**config.mk**
```make
export PLATFORM = ihp-sg13g2
export DESIGN_NAME = datapath_sequencer
export DESIGN_NICKNAME = d
export VERILOG_FILES = /design/src/rtl/datapath_seq_pkg.sv /design/src/rtl/datapath_seq_checker.sv /design/src/rtl/datapath_seq_decode.sv /design/src/rtl/datapath_sequencer.sv
export SDC_FILE = /design/constraint.sdc
export NUM_CORES = 1
export LEC_CHECK = 0
export ABC_CLOCK_PERIOD_IN_PS = 1600
export BUFFER_PORTS_ARGS = -buffer_cell sg13g2_buf_2
export CORE_MARGIN = 22
export CORE_UTILIZATION = 54
export DETAILED_ROUTE_END_ITERATION = 7
export PLACE_DENSITY = 0.81
export SLEW_MARGIN = 10
export SYNTH_ARGS = -nofsm -noshare
export SYNTH_HDL_FRONTEND = slang
export SYNTH_SLANG_ARGS = --single-unit
```
**constraint.sdc**
```tcl
create_clock -name i_clk -period 1.6 [get_ports i_clk]
set_clock_uncertainty 0.1 [all_clocks]
set_input_delay 0.08 -clock i_clk [delete_from_list [all_inputs] [get_ports i_clk]]
set_output_delay 0.08 -clock i_clk [all_outputs]
set_load 0.02 [all_outputs]
```
**src/rtl/datapath_seq_pkg.sv**
```systemverilog
// datapath_seq_pkg
// Shared definitions for the datapath sequencer:
// - opcode and FSM state encodings;
// - bit positions of the instruction word fields;
// - the ctrl_t bundle that carries every datapath control strobe;
// - a helper that counts how many bus drivers a ctrl_t enables.
package datapath_seq_pkg;

    localparam int SEQ_IMM_W = 8;
    localparam int INSTR_W   = 16;

    // Instruction word layout
    localparam int OPC_HI   = 15;
    localparam int OPC_LO   = 13;
    localparam int RD_BIT   = 12;
    localparam int RA_BIT   = 11;
    localparam int ALUOP_HI = 10;
    localparam int ALUOP_LO = 9;
    localparam int SHL_BIT  = 8;
    localparam int IMM_HI   = 7;
    localparam int IMM_LO   = 0;

    typedef enum logic [2:0] {
        OP_NOP  = 3'b000,
        OP_LDI  = 3'b001,
        OP_ALUI = 3'b010,
        OP_ST   = 3'b011,
        OP_LD   = 3'b100,
        OP_RSV5 = 3'b101,
        OP_RSV6 = 3'b110,
        OP_HALT = 3'b111
    } opcode_e;

    typedef enum logic [1:0] {
        ST_IDLE = 2'b00,
        ST_EXEC = 2'b01,
        ST_HALT = 2'b10
    } state_e;

    typedef struct packed {
        logic [SEQ_IMM_W-1:0] bus_override;
        logic                 bus_override_en;
        logic                 reg_wr0;
        logic                 reg_wr1;
        logic                 reg_bus_sel;
        logic                 reg_bus_en;
        logic                 alu_b_wr;
        logic [1:0]           alu_op;
        logic                 alu_shift_left;
        logic                 alu_oe;
        logic                 ram_address_en;
        logic                 ram_write_en;
        logic                 ram_read_data_select;
        logic                 ram_oe;
    } ctrl_t;

    // Number of sources that drive the shared bus in one control word.
    function automatic logic [2:0] bus_driver_count(input ctrl_t c);
        return {2'b00, c.bus_override_en} + {2'b00, c.reg_bus_en}
             + {2'b00, c.alu_oe} + {2'b00, c.ram_oe};
    endfunction

endpackage

```
**src/rtl/datapath_seq_checker.sv**
```systemverilog
// datapath_seq_checker
// Simulation checker: at most one bus driver may be enabled per cycle.
// Ports:
//   clk    in  clock
//   reset  in  synchronous active-high reset (check disabled while high)
//   ctrl   in  registered control word driven to the datapath
module datapath_seq_checker
    import datapath_seq_pkg::*;
(
    input logic  clk,
    input logic  reset,
    input ctrl_t ctrl
);

    a_single_bus_driver: assert property (
        @(posedge clk) disable iff (reset) (bus_driver_count(ctrl) <= 3'd1)
    );

endmodule

```
**src/rtl/datapath_seq_decode.sv**
```systemverilog
// datapath_seq_decode
// Combinational decode of (opcode, step, instruction fields) into the
// datapath control word, plus "this is the last step" and "undefined opcode".
// Ports:
//   exec_en     in   decode only when the sequencer is (about to be) in EXEC
//   opcode      in   instruction opcode
//   step        in   step index within the instruction (0..2)
//   rd, ra      in   destination / address register selects
//   alu_op      in   ALU operation
//   shift_left  in   ALU shift direction
//   imm         in   immediate
//   ctrl        out  control word for this step
//   last_step   out  this step completes the instruction
//   illegal     out  opcode is undefined (101/110)
module datapath_seq_decode
    import datapath_seq_pkg::*;
(
    input  logic                 exec_en,
    input  opcode_e              opcode,
    input  logic [1:0]           step,
    input  logic                 rd,
    input  logic                 ra,
    input  logic [1:0]           alu_op,
    input  logic                 shift_left,
    input  logic [SEQ_IMM_W-1:0] imm,
    output ctrl_t                ctrl,
    output logic                 last_step,
    output logic                 illegal
);

    // Step table: each opcode's control pattern per step
    always_comb begin
        ctrl      = '0;
        last_step = 1'b0;
        illegal   = 1'b0;
        if (exec_en) begin
            case (opcode)
                OP_NOP: begin
                    last_step = 1'b1;
                end
                OP_LDI: begin
                    ctrl.bus_override    = imm;
                    ctrl.bus_override_en = 1'b1;
                    ctrl.reg_wr0         = ~rd;
                    ctrl.reg_wr1         = rd;
                    last_step            = 1'b1;
                end
                OP_ALUI: begin
                    case (step)
                        2'd0: begin
                            ctrl.bus_override    = imm;
                            ctrl.bus_override_en = 1'b1;
                            ctrl.alu_b_wr        = 1'b1;
                        end
                        2'd1: begin
                            ctrl.alu_op         = alu_op;
                            ctrl.alu_shift_left = shift_left;
                        end
                        2'd2: begin
                            ctrl.alu_op         = alu_op;
                            ctrl.alu_shift_left = shift_left;
                            ctrl.alu_oe         = 1'b1;
                            ctrl.reg_wr0        = ~rd;
                            ctrl.reg_wr1        = rd;
                            last_step           = 1'b1;
                        end
                        default: begin
                            last_step = 1'b1;
                        end
                    endcase
                end
                OP_ST, OP_LD: begin
                    if (step == 2'd0) begin
                        // Both start by latching the address held in ra
                        ctrl.reg_bus_sel    = ra;
                        ctrl.reg_bus_en     = 1'b1;
                        ctrl.ram_address_en = 1'b1;
                    end else if (opcode == OP_ST) begin
                        ctrl.reg_bus_sel  = rd;
                        ctrl.reg_bus_en   = 1'b1;
                        ctrl.ram_write_en = 1'b1;
                        last_step         = 1'b1;
                    end else begin
                        ctrl.ram_read_data_select = 1'b1;
                        ctrl.ram_oe               = 1'b1;
                        ctrl.reg_wr0              = ~rd;
                        ctrl.reg_wr1              = rd;
                        last_step                 = 1'b1;
                    end
                end
                OP_RSV5, OP_RSV6: begin
                    last_step = 1'b1;
                    illegal   = 1'b1;
                end
                OP_HALT: begin
                    last_step = 1'b1;
                end
                default: begin
                    last_step = 1'b1;
                end
            endcase
        end else begin
            last_step = 1'b0;
        end
    end

endmodule

```
**src/rtl/datapath_sequencer.sv**
```systemverilog
// datapath_sequencer
// Multi-cycle control sequencer for the 8-bit datapath. Accepts one 16-bit
// instruction per valid/ready handshake and expands it into 1-3 control steps.
// All outputs are registered: the next state/step/instruction is decoded
// ahead of the clock edge so the strobes appear in the step's own cycle.
// Ports:
//   i_clk, i_reset                  clock, synchronous active-high reset
//   i_instr, i_instrValid           instruction word and its valid
//   o_instrReady                    high only in IDLE
//   o_busOverride/_En               immediate onto the bus
//   o_ctrl*                         datapath control strobes
//   o_done                          pulse on the last step of an instruction
//   o_illegal                       pulse with o_done for opcodes 101/110
//   o_halted                        high in HALT until reset
//   o_retiredCount                  retired instruction count, only when
//                                   SEQ_PERF_CNT_EN is defined
module datapath_sequencer
    import datapath_seq_pkg::*;
#(
    parameter int IMM_W = SEQ_IMM_W
)
(
    input  logic               i_clk,
    input  logic               i_reset,
    input  logic [15:0]        i_instr,
    input  logic               i_instrValid,
    output logic               o_instrReady,
    output logic [IMM_W-1:0]   o_busOverride,
    output logic               o_busOverrideEn,
    output logic               o_ctrlRegWr0,
    output logic               o_ctrlRegWr1,
    output logic               o_ctrlRegBusSel,
    output logic               o_ctrlRegBusEn,
    output logic               o_ctrlAluBWr,
    output logic [1:0]         o_ctrlAluOp,
    output logic               o_ctrlAluShiftLeft,
    output logic               o_ctrlAluOE,
    output logic               o_ctrlRamAddressEn,
    output logic               o_ctrlRamWriteEn,
    output logic               o_ctrlRamReadDataSelect,
    output logic               o_ctrlRamOE,
    output logic               o_done,
    output logic               o_illegal,
    output logic               o_halted
`ifdef SEQ_PERF_CNT_EN
    ,
    output logic [15:0]        o_retiredCount
`endif
);

    state_e              state_r;
    state_e              state_nx_s;
    logic [1:0]          step_r;
    logic [1:0]          step_nx_s;
    logic [INSTR_W-1:0]  ir_r;
    logic [INSTR_W-1:0]  ir_nx_s;
    ctrl_t               ctrl_r;
    ctrl_t               ctrl_nx_s;
    logic                done_r;
    logic                last_nx_s;
    logic                illegal_r;
    logic                illegal_nx_s;
    logic                ready_r;
    logic                halted_r;
    logic                accept_s;

    // Ready is the registered IDLE flag, so nothing is accepted in the
    // first cycle after reset even though the state is already IDLE.
    assign accept_s = i_instrValid & ready_r;

    // Next state/step/instruction; done_r marks the current step as the last
    always_comb begin
        state_nx_s = state_r;
        step_nx_s  = step_r;
        ir_nx_s    = ir_r;
        case (state_r)
            ST_IDLE: begin
                if (accept_s) begin
                    state_nx_s = ST_EXEC;
                    step_nx_s  = 2'd0;
                    ir_nx_s    = i_instr;
                end else begin
                    state_nx_s = ST_IDLE;
                end
            end
            ST_EXEC: begin
                if (done_r) begin
                    step_nx_s = 2'd0;
                    if (opcode_e'(ir_r[OPC_HI:OPC_LO]) == OP_HALT) begin
                        state_nx_s = ST_HALT;
                    end else begin
                        state_nx_s = ST_IDLE;
                    end
                end else begin
                    step_nx_s = step_r + 2'd1;
                end
            end
            ST_HALT: begin
                state_nx_s = ST_HALT;
            end
            default: begin
                state_nx_s = ST_IDLE;
            end
        endcase
    end

    datapath_seq_decode u_decode (
        .exec_en    (state_nx_s == ST_EXEC),
        .opcode     (opcode_e'(ir_nx_s[OPC_HI:OPC_LO])),
        .step       (step_nx_s),
        .rd         (ir_nx_s[RD_BIT]),
        .ra         (ir_nx_s[RA_BIT]),
        .alu_op     (ir_nx_s[ALUOP_HI:ALUOP_LO]),
        .shift_left (ir_nx_s[SHL_BIT]),
        .imm        (ir_nx_s[IMM_HI:IMM_LO]),
        .ctrl       (ctrl_nx_s),
        .last_step  (last_nx_s),
        .illegal    (illegal_nx_s)
    );

    // Sequencer state and registered outputs
    always_ff @(posedge i_clk) begin
        if (i_reset) begin
            state_r   <= ST_IDLE;
            step_r    <= 2'd0;
            ir_r      <= '0;
            ctrl_r    <= '0;
            done_r    <= 1'b0;
            illegal_r <= 1'b0;
            ready_r   <= 1'b0;
            halted_r  <= 1'b0;
        end else begin
            state_r   <= state_nx_s;
            step_r    <= step_nx_s;
            ir_r      <= ir_nx_s;
            ctrl_r    <= ctrl_nx_s;
            done_r    <= last_nx_s;
            illegal_r <= illegal_nx_s;
            ready_r   <= (state_nx_s == ST_IDLE);
            halted_r  <= (state_nx_s == ST_HALT);
        end
    end

`ifdef SEQ_PERF_CNT_EN
    logic [15:0] retired_r;

    // Retired-instruction counter; wraps naturally at 16 bits
    always_ff @(posedge i_clk) begin
        if (i_reset) begin
            retired_r <= 16'h0000;
        end else if (done_r) begin
            retired_r <= retired_r + 16'h0001;
        end else begin
            retired_r <= retired_r;
        end
    end

    assign o_retiredCount = retired_r;
`endif

    datapath_seq_checker u_checker (
        .clk   (i_clk),
        .reset (i_reset),
        .ctrl  (ctrl_r)
    );

    assign o_instrReady            = ready_r;
    assign o_busOverride           = ctrl_r.bus_override;
    assign o_busOverrideEn         = ctrl_r.bus_override_en;
    assign o_ctrlRegWr0            = ctrl_r.reg_wr0;
    assign o_ctrlRegWr1            = ctrl_r.reg_wr1;
    assign o_ctrlRegBusSel         = ctrl_r.reg_bus_sel;
    assign o_ctrlRegBusEn          = ctrl_r.reg_bus_en;
    assign o_ctrlAluBWr            = ctrl_r.alu_b_wr;
    assign o_ctrlAluOp             = ctrl_r.alu_op;
    assign o_ctrlAluShiftLeft      = ctrl_r.alu_shift_left;
    assign o_ctrlAluOE             = ctrl_r.alu_oe;
    assign o_ctrlRamAddressEn      = ctrl_r.ram_address_en;
    assign o_ctrlRamWriteEn        = ctrl_r.ram_write_en;
    assign o_ctrlRamReadDataSelect = ctrl_r.ram_read_data_select;
    assign o_ctrlRamOE             = ctrl_r.ram_oe;
    assign o_done                  = done_r;
    assign o_illegal               = illegal_r;
    assign o_halted                = halted_r;

endmodule

```
# Word-level counts from Yosys, hierarchy flattened
# Index checks and enable logic that the tools add are counted.
# Widths: inputs -> output; s select.
totals:
  latchBits: 0
  ff_bits: 46
  in_bits: 19
  mem_bits_ro: 0
  elab_cells: 81
  n_memories: 0
  output_inout_bits: 26
  ramBits: 0
op_classes:
  magnitude_cmp: 0
  n_eq_ne: 14
  bitwise: 6
  n_addsub: 1
  div_mod_pow: 0
  n_reduce_logical: 14
  mux: 25
  multipliers: 0
  shift: 0
ops:
  columns: ["operator", "count"]
  rows:
  - ["$mux 16", 2]
  - ["$mux 2", 10]
  - ["$pmux 9 s2", 1]
  - ["$eq 3x3->1 const B", 5]
  - ["$pmux 2 s3", 2]
  - ["$reduce_or 2->1", 5]
  - ["$mux 9", 1]
  - ["$reduce_or 4->1", 2]
  - ["$mux 1", 7]
  - ["$eq 2x1->1 const B", 3]
  - ["$eq 2x2->1 const B", 3]
  - ["$eq 3x2->1 const B", 2]
  - ["$logic_not 2->1", 3]
  - ["$reduce_or 3->1", 2]
  - ["$not 1->1", 5]
  - ["$reduce_or 5->1", 1]
  - ["$pmux 2 s2", 1]
  - ["$eq 3x1->1 const B", 1]
  - ["$logic_not 3->1", 1]
  - ["$pmux 1 s3", 1]
  - ["$add 2x1->2 const B", 1]
  - ["$and 1x1->1", 1]

# Depth between registers and ports, before layout
depth:
  word_depth: 7
  depth_mapped: 7
  ltp_nobuf: 6

# Cells and area by module
# Synthesis repeated with hierarchy kept, for this count alone.
unflattened:
  hier_cells: 253
  hier_area_um2: 4147.7
modules_own_cells:
  columns: ["module", "cells_each", "area_per_inst_um2", "seq_area_each_um2", "instances"]
  rows:
  - ["datapath_sequencer", 184, 3470.9, 2204.5, 1]
  - ["datapath_seq_decode", 69, 676.8, 0.0, 1]

# Worst setup path after synthesis
# Ideal clock, no wire load.
synth_timing:
  path_kind: "register to register"
  from: "register ready_r, in the netlist o_instrReady"
  to: "register ctrl_r, in the netlist o_busOverride[0]"
  slack_ps: 395
  synth_period_minus_slack_ps: 1205
  arrival_ps: 974
  setup_time_ps: 132
  t_required_ps: 1368
  path_buffers: 1
  path_stages_with_launch: 7
  cell_sequence: "dfrbpq_1 nand3b_1 buf_4 a21o_1 nor4_1 nand2_2 nor3_1"
synth_via:
  elab_chain_len: 6
  word_cells_on_any_way: 15
  cone_classes: "eq/ne: 3; mux: 8; bitwise: 2; reduce/logical: 2"
synth_rtl:
  columns: ["item", "line", "rtl"]
  rows:
  - ["start, declared", "datapath_sequencer.sv:63", "logic ready_r;"]
  - ["start signal, assigned", "datapath_sequencer.sv:139", "ready_r <= (state_nx_s == ST_IDLE);"]
  - ["$and 1x1->1 *", "datapath_sequencer.sv:69", "assign accept_s = i_instrValid & ready_r;"]
  - ["$mux 2 or $mux 1 (tied branches)", "datapath_sequencer.sv:78", "if (accept_s) begin"]
  - ["$pmux 2 s2 or $pmux 2 s3 (tied branches)", "datapath_sequencer.sv:76", "case (state_r)"]
  - ["$logic_not 2->1 or $eq 2x1->1 (tied branches)", "datapath_seq_decode.sv:49, datapath_sequencer.sv:108", null]
  - ["$mux 9 or $not 1->1 (tied branches)", null, null]
  - ["$pmux 9 s2 or $reduce_or 2->1 (tied branches)", null, null]
  - ["end signal, assigned", "datapath_sequencer.sv:136", "ctrl_r <= ctrl_nx_s;"]
  - ["end, declared", "datapath_sequencer.sv:57", "ctrl_t ctrl_r;"]
# Every way passes the cells marked *; elsewhere a longest branch is shown, timed or not.
# A chain may end at the register's enable or synchronous reset.

# Worst setup path after layout
layout_timing:
  from: "register state_r[1]"
  to: "register ctrl_r, in the netlist o_busOverride[3]"
layout_via:
  elab_chain_len: 5
  word_cells_on_any_way: 15
  cone_classes: "eq/ne: 5; mux: 6; bitwise: 1; reduce/logical: 3"
layout_rtl:
  columns: ["item", "line", "rtl"]
  rows:
  - ["start, declared", "datapath_sequencer.sv:51", "state_e state_r;"]
  - ["start signal, assigned", "datapath_sequencer.sv:133", "state_r <= state_nx_s;"]
  - ["$eq 2x1->1 (tied with other cells)", "datapath_sequencer.sv:76", null]
  - ["$pmux 2 s2 or $pmux 2 s3 (tied branches)", "datapath_sequencer.sv:76", null]
  - ["$logic_not 2->1 or $eq 2x1->1 (tied branches)", "datapath_seq_decode.sv:49, datapath_sequencer.sv:108", null]
  - ["$mux 9 or $not 1->1 (tied branches)", null, null]
  - ["$pmux 9 s2 or $reduce_or 2->1 (tied branches)", null, null]
# Several ways; a longest one is shown, not always the timed one.

==> results by group <==
Status
  • Status: complete, no violations

Place
  • Detailed placement HPWL: between 5000 and 6000 um
  • Placer congestion estimate: roughly 0.50
  • Port-buffer cells: between 40 and 50

STA
  • Setup TNS: 0 ns
  • Unrepaired setup endpoints after global routing: no
  • Final Hold Fails: 0
  • Max Clk Rate: about 680 MHz
  • Max-fanout violation count: 0
  • Setup Viol. Count Final: 0
  • Worst Max-Slew Pin Slew: 0.295 ns
  • Crit share post-route: 0.914
  • Hold_ws: around 0.0035 ns
  • Headroom to the max-slew limit: 0.883
  • Final slew viol count: 0
  • Min cycle time layout: ~1.5 ns

GRT
  • Initial antenna violation count: 0
  • First-pass GRT wire length: 10700 um
  • All-layer global routing usage: 0.0620
  • Largest net degree at the start of global routing: 9
  • Vias in the first global route: 1747
  • Total global routing overflow: 0

Critical path
  • Critical path type: register to register
  • Crit-path cells: buf_1 -> nor2_2 -> o21ai_1 -> a21oi_2 -> buf_2 -> nor3_1
  • Slowest cell on crit path: o21ai_1
  • WP buf/inv: 2
  • Max stage delay on crit path: roughly 0.27 ns
  • Startpoint types: register
  • Crit. End Element: register
  • Crit path max fanout: 8
  • Top Family by Delay on Critical Path: compound AO/OA/AOI/OAI gates
  • Req. time, crit path: around 1.6 ns
  • Critical path arrival: 1.46 ns

Power and ir drop
  • VDD IR max: just over 6000 uV
  • PD cells: around 460 nW/um^2
  • Pleak: approximately 130 nW
  • Final Power: approximately 2.2 mW

Route
  • Drt wl/cell: 20.9 um
  • Detailed-route via count: ~1.8k
  • Detailed-route wire length: between 6000 and 7000 um
  • Routed Antenna Nets: 0
  • Initial DRC count: 113
  • DRC: 0
  • Via/cell ratio: 5.35
  • Pre-antenna DRT Iters: 4

Floorplanning
  • Tapcells: 0
  • DIE AREA: 16000 um^2
  • Initial Utilization: 0.565
  • Die outline height: 127 um
  • Core ar.: around 6500 um^2
  • Row count: 21
  • Die width: 127 um
  • Top-level port count: 45

Finish
  • Most frequent cells in the layout: buf_2 (46), dfrbpq_1 (44), tiehi (44)
  • Share of layout cells above drive strength 1: 0.188
  • Fill count: ~290
  • Nets@finish: about 350
  • Antenna diode count: 0
  • Most common cell after layout, fill and taps aside: buf_2
  • Layout area overhead: 31.8%

Clock tree
  • Longest Clk Path Bufs: 2
  • CTS clk-pin slew, worst paths: 0.04 ns
  • Htree depth: 3
  • CTS Sinks: 44
  • Number of buffers created by CTS: 9
  • CTS tree: built
  • Clock latency on the worst-skew pair: between 0.2 and 0.25 ns
  • Clock Root Buffer: buf_4

Yosys
  • Cells after Synth: roughly 200
  • Yosys reg bits: 44
  • Warnings, synthesis: 1
  • Distinct cells, synth: 30
  • Seq/Total Area, Yosys: 0.585
  • Synth Area per Inst: approximately 18 um^2
  • Synthesized area: 3680 um^2

Job
  • Maxcap violations: 0

Hold path
  • Hold Path Class: input port to register
-- where the power goes --
part	total [mW]	switching, mW	internal (mW)
Sequential	1.54	0.0140	1.52
Clock	0.461	0.246	0.214
Combinational	0.225	0.121	0.104
Total	2.22	0.382	1.84
-- path summary, 6_finish.rpt --
check / startpoint / endpoint / slack (ns) / depth (start not counted)
hold reg to reg: ir_r[2] / ir_r[2] / 0.23 / 2
setup / recovery: state_r[1] / o_busOverride[3] / 0.14 / 6
hold / removal: i_instr[5] / ir_r[5] / 0.004 / 4
setup reg to reg: state_r[1] / o_busOverride[3] / 0.14 / 6
-- metrics by stage --
stage                     instance area (um^2)   util  worst slack, ns  instances
after floorplan                           4000      -            0.395        247
after global placement                    4430  0.679            0.141        299
after detailed placement                  4430  0.679            0.132        299
after CTS                                 4760  0.730            0.122        323
after global routing                      4860  0.745           0.0441        329
final                                     4860  0.745            0.137        329
-- routing by layer --
| metal | up-vias | GRT usage | routed length (um) |
|---|---|---|---|
| Metal5 | - | 0 | 0 |
| Metal4 | 0 | 0 | 201 |
| Metal3 | 50 | 0.0921 | 2940 |
| Metal2 | 769 | 0.165 | 3730 |
| Metal1 | 941 | - | - |
-- cell families after synthesis --
kind of cell / synth area share
AND/OR/NAND/NOR: 0.234
multiplexers: 0.0246
flip-flops: 0.585
XOR/XNOR: 0.0118
buffers and inverters: 0.0276
AO/OA/AOI/OAI: 0.114
other: 0.00197
-- state kept, by name, indices dropped and copies added, names as in the netlist --
register,flops
ir_r,16
o_busOverrideEn,1
o_ctrlAluOE,1
o_ctrlAluBWr,1
o_ctrlRamAddressEn,1
o_ctrlRegWr0,1
step_r,2
o_ctrlRamReadDataSelect,1
o_illegal,1
o_ctrlRegBusSel,1
o_ctrlRegWr1,1
state_r,2
o_ctrlAluShiftLeft,1
o_ctrlRegBusEn,1
o_ctrlAluOp,2
o_busOverride,8
o_instrReady,1
o_done,1
o_ctrlRamWriteEn,1
-- synthesized netlist by cell type --
cell type	count	area, um^2
buf_8	1	23.6
xor2_1	1	14.5
dfrbpq_1	44	2160
nor4_1	2	21.8
nand3b_1	1	12.7
buf_1	4	29.0
nor2_2	2	21.8
a21oi_2	1	14.5
tiehi	1	7.26
nand2_2	1	10.9
nand2_1	12	87.1
a21oi_1	21	191
a221oi_1	5	72.6
nand2b_1	7	63.5
o21ai_1	9	81.6
a22oi_1	1	10.8
buf_4	1	14.5
and3_1	1	12.7
nor2b_1	21	191
nand4_1	4	43.5
nand3_1	5	45.4
a21o_1	4	50.8
and2_1	9	81.6
nor3_1	13	118
inv_1	3	16.3
buf_2	2	18.1
nor2_1	20	145
or2_1	1	9.07
mux2_1	5	90.7
xnor2_1	2	29.0
-- worst register-to-register path: cells and delay by family (launching register included) --
kind | cells | stage delay, ns
AO/OA/AOI/OAI | 2 | 0.42
flip-flops | 1 | 0.25
buffers and inverters | 2 | 0.34
AND/OR/NAND/NOR | 2 | 0.23
-- area by class of cell --
class                           count  area, um^2  share of cell area
Clock buffer                        9         131              0.0269
Inverter                            3        16.3             0.00336
Multi-Input combinational cell    148        1440               0.296
Tie cell                           44         319              0.0658
Timing Repair Buffer               77         777               0.160
Sequential cell                    44        2160               0.444
Clock inverter                      4        21.8             0.00448
-- what timing repair did --
item,4_1_cts,5_1_grt
hold buffers,11,3
hold endpoints to repair,15,5
setup endpoints to repair,0,13
setup buffers,0,3
resized for setup,0,3
Power figures use the tool's default switching activity.
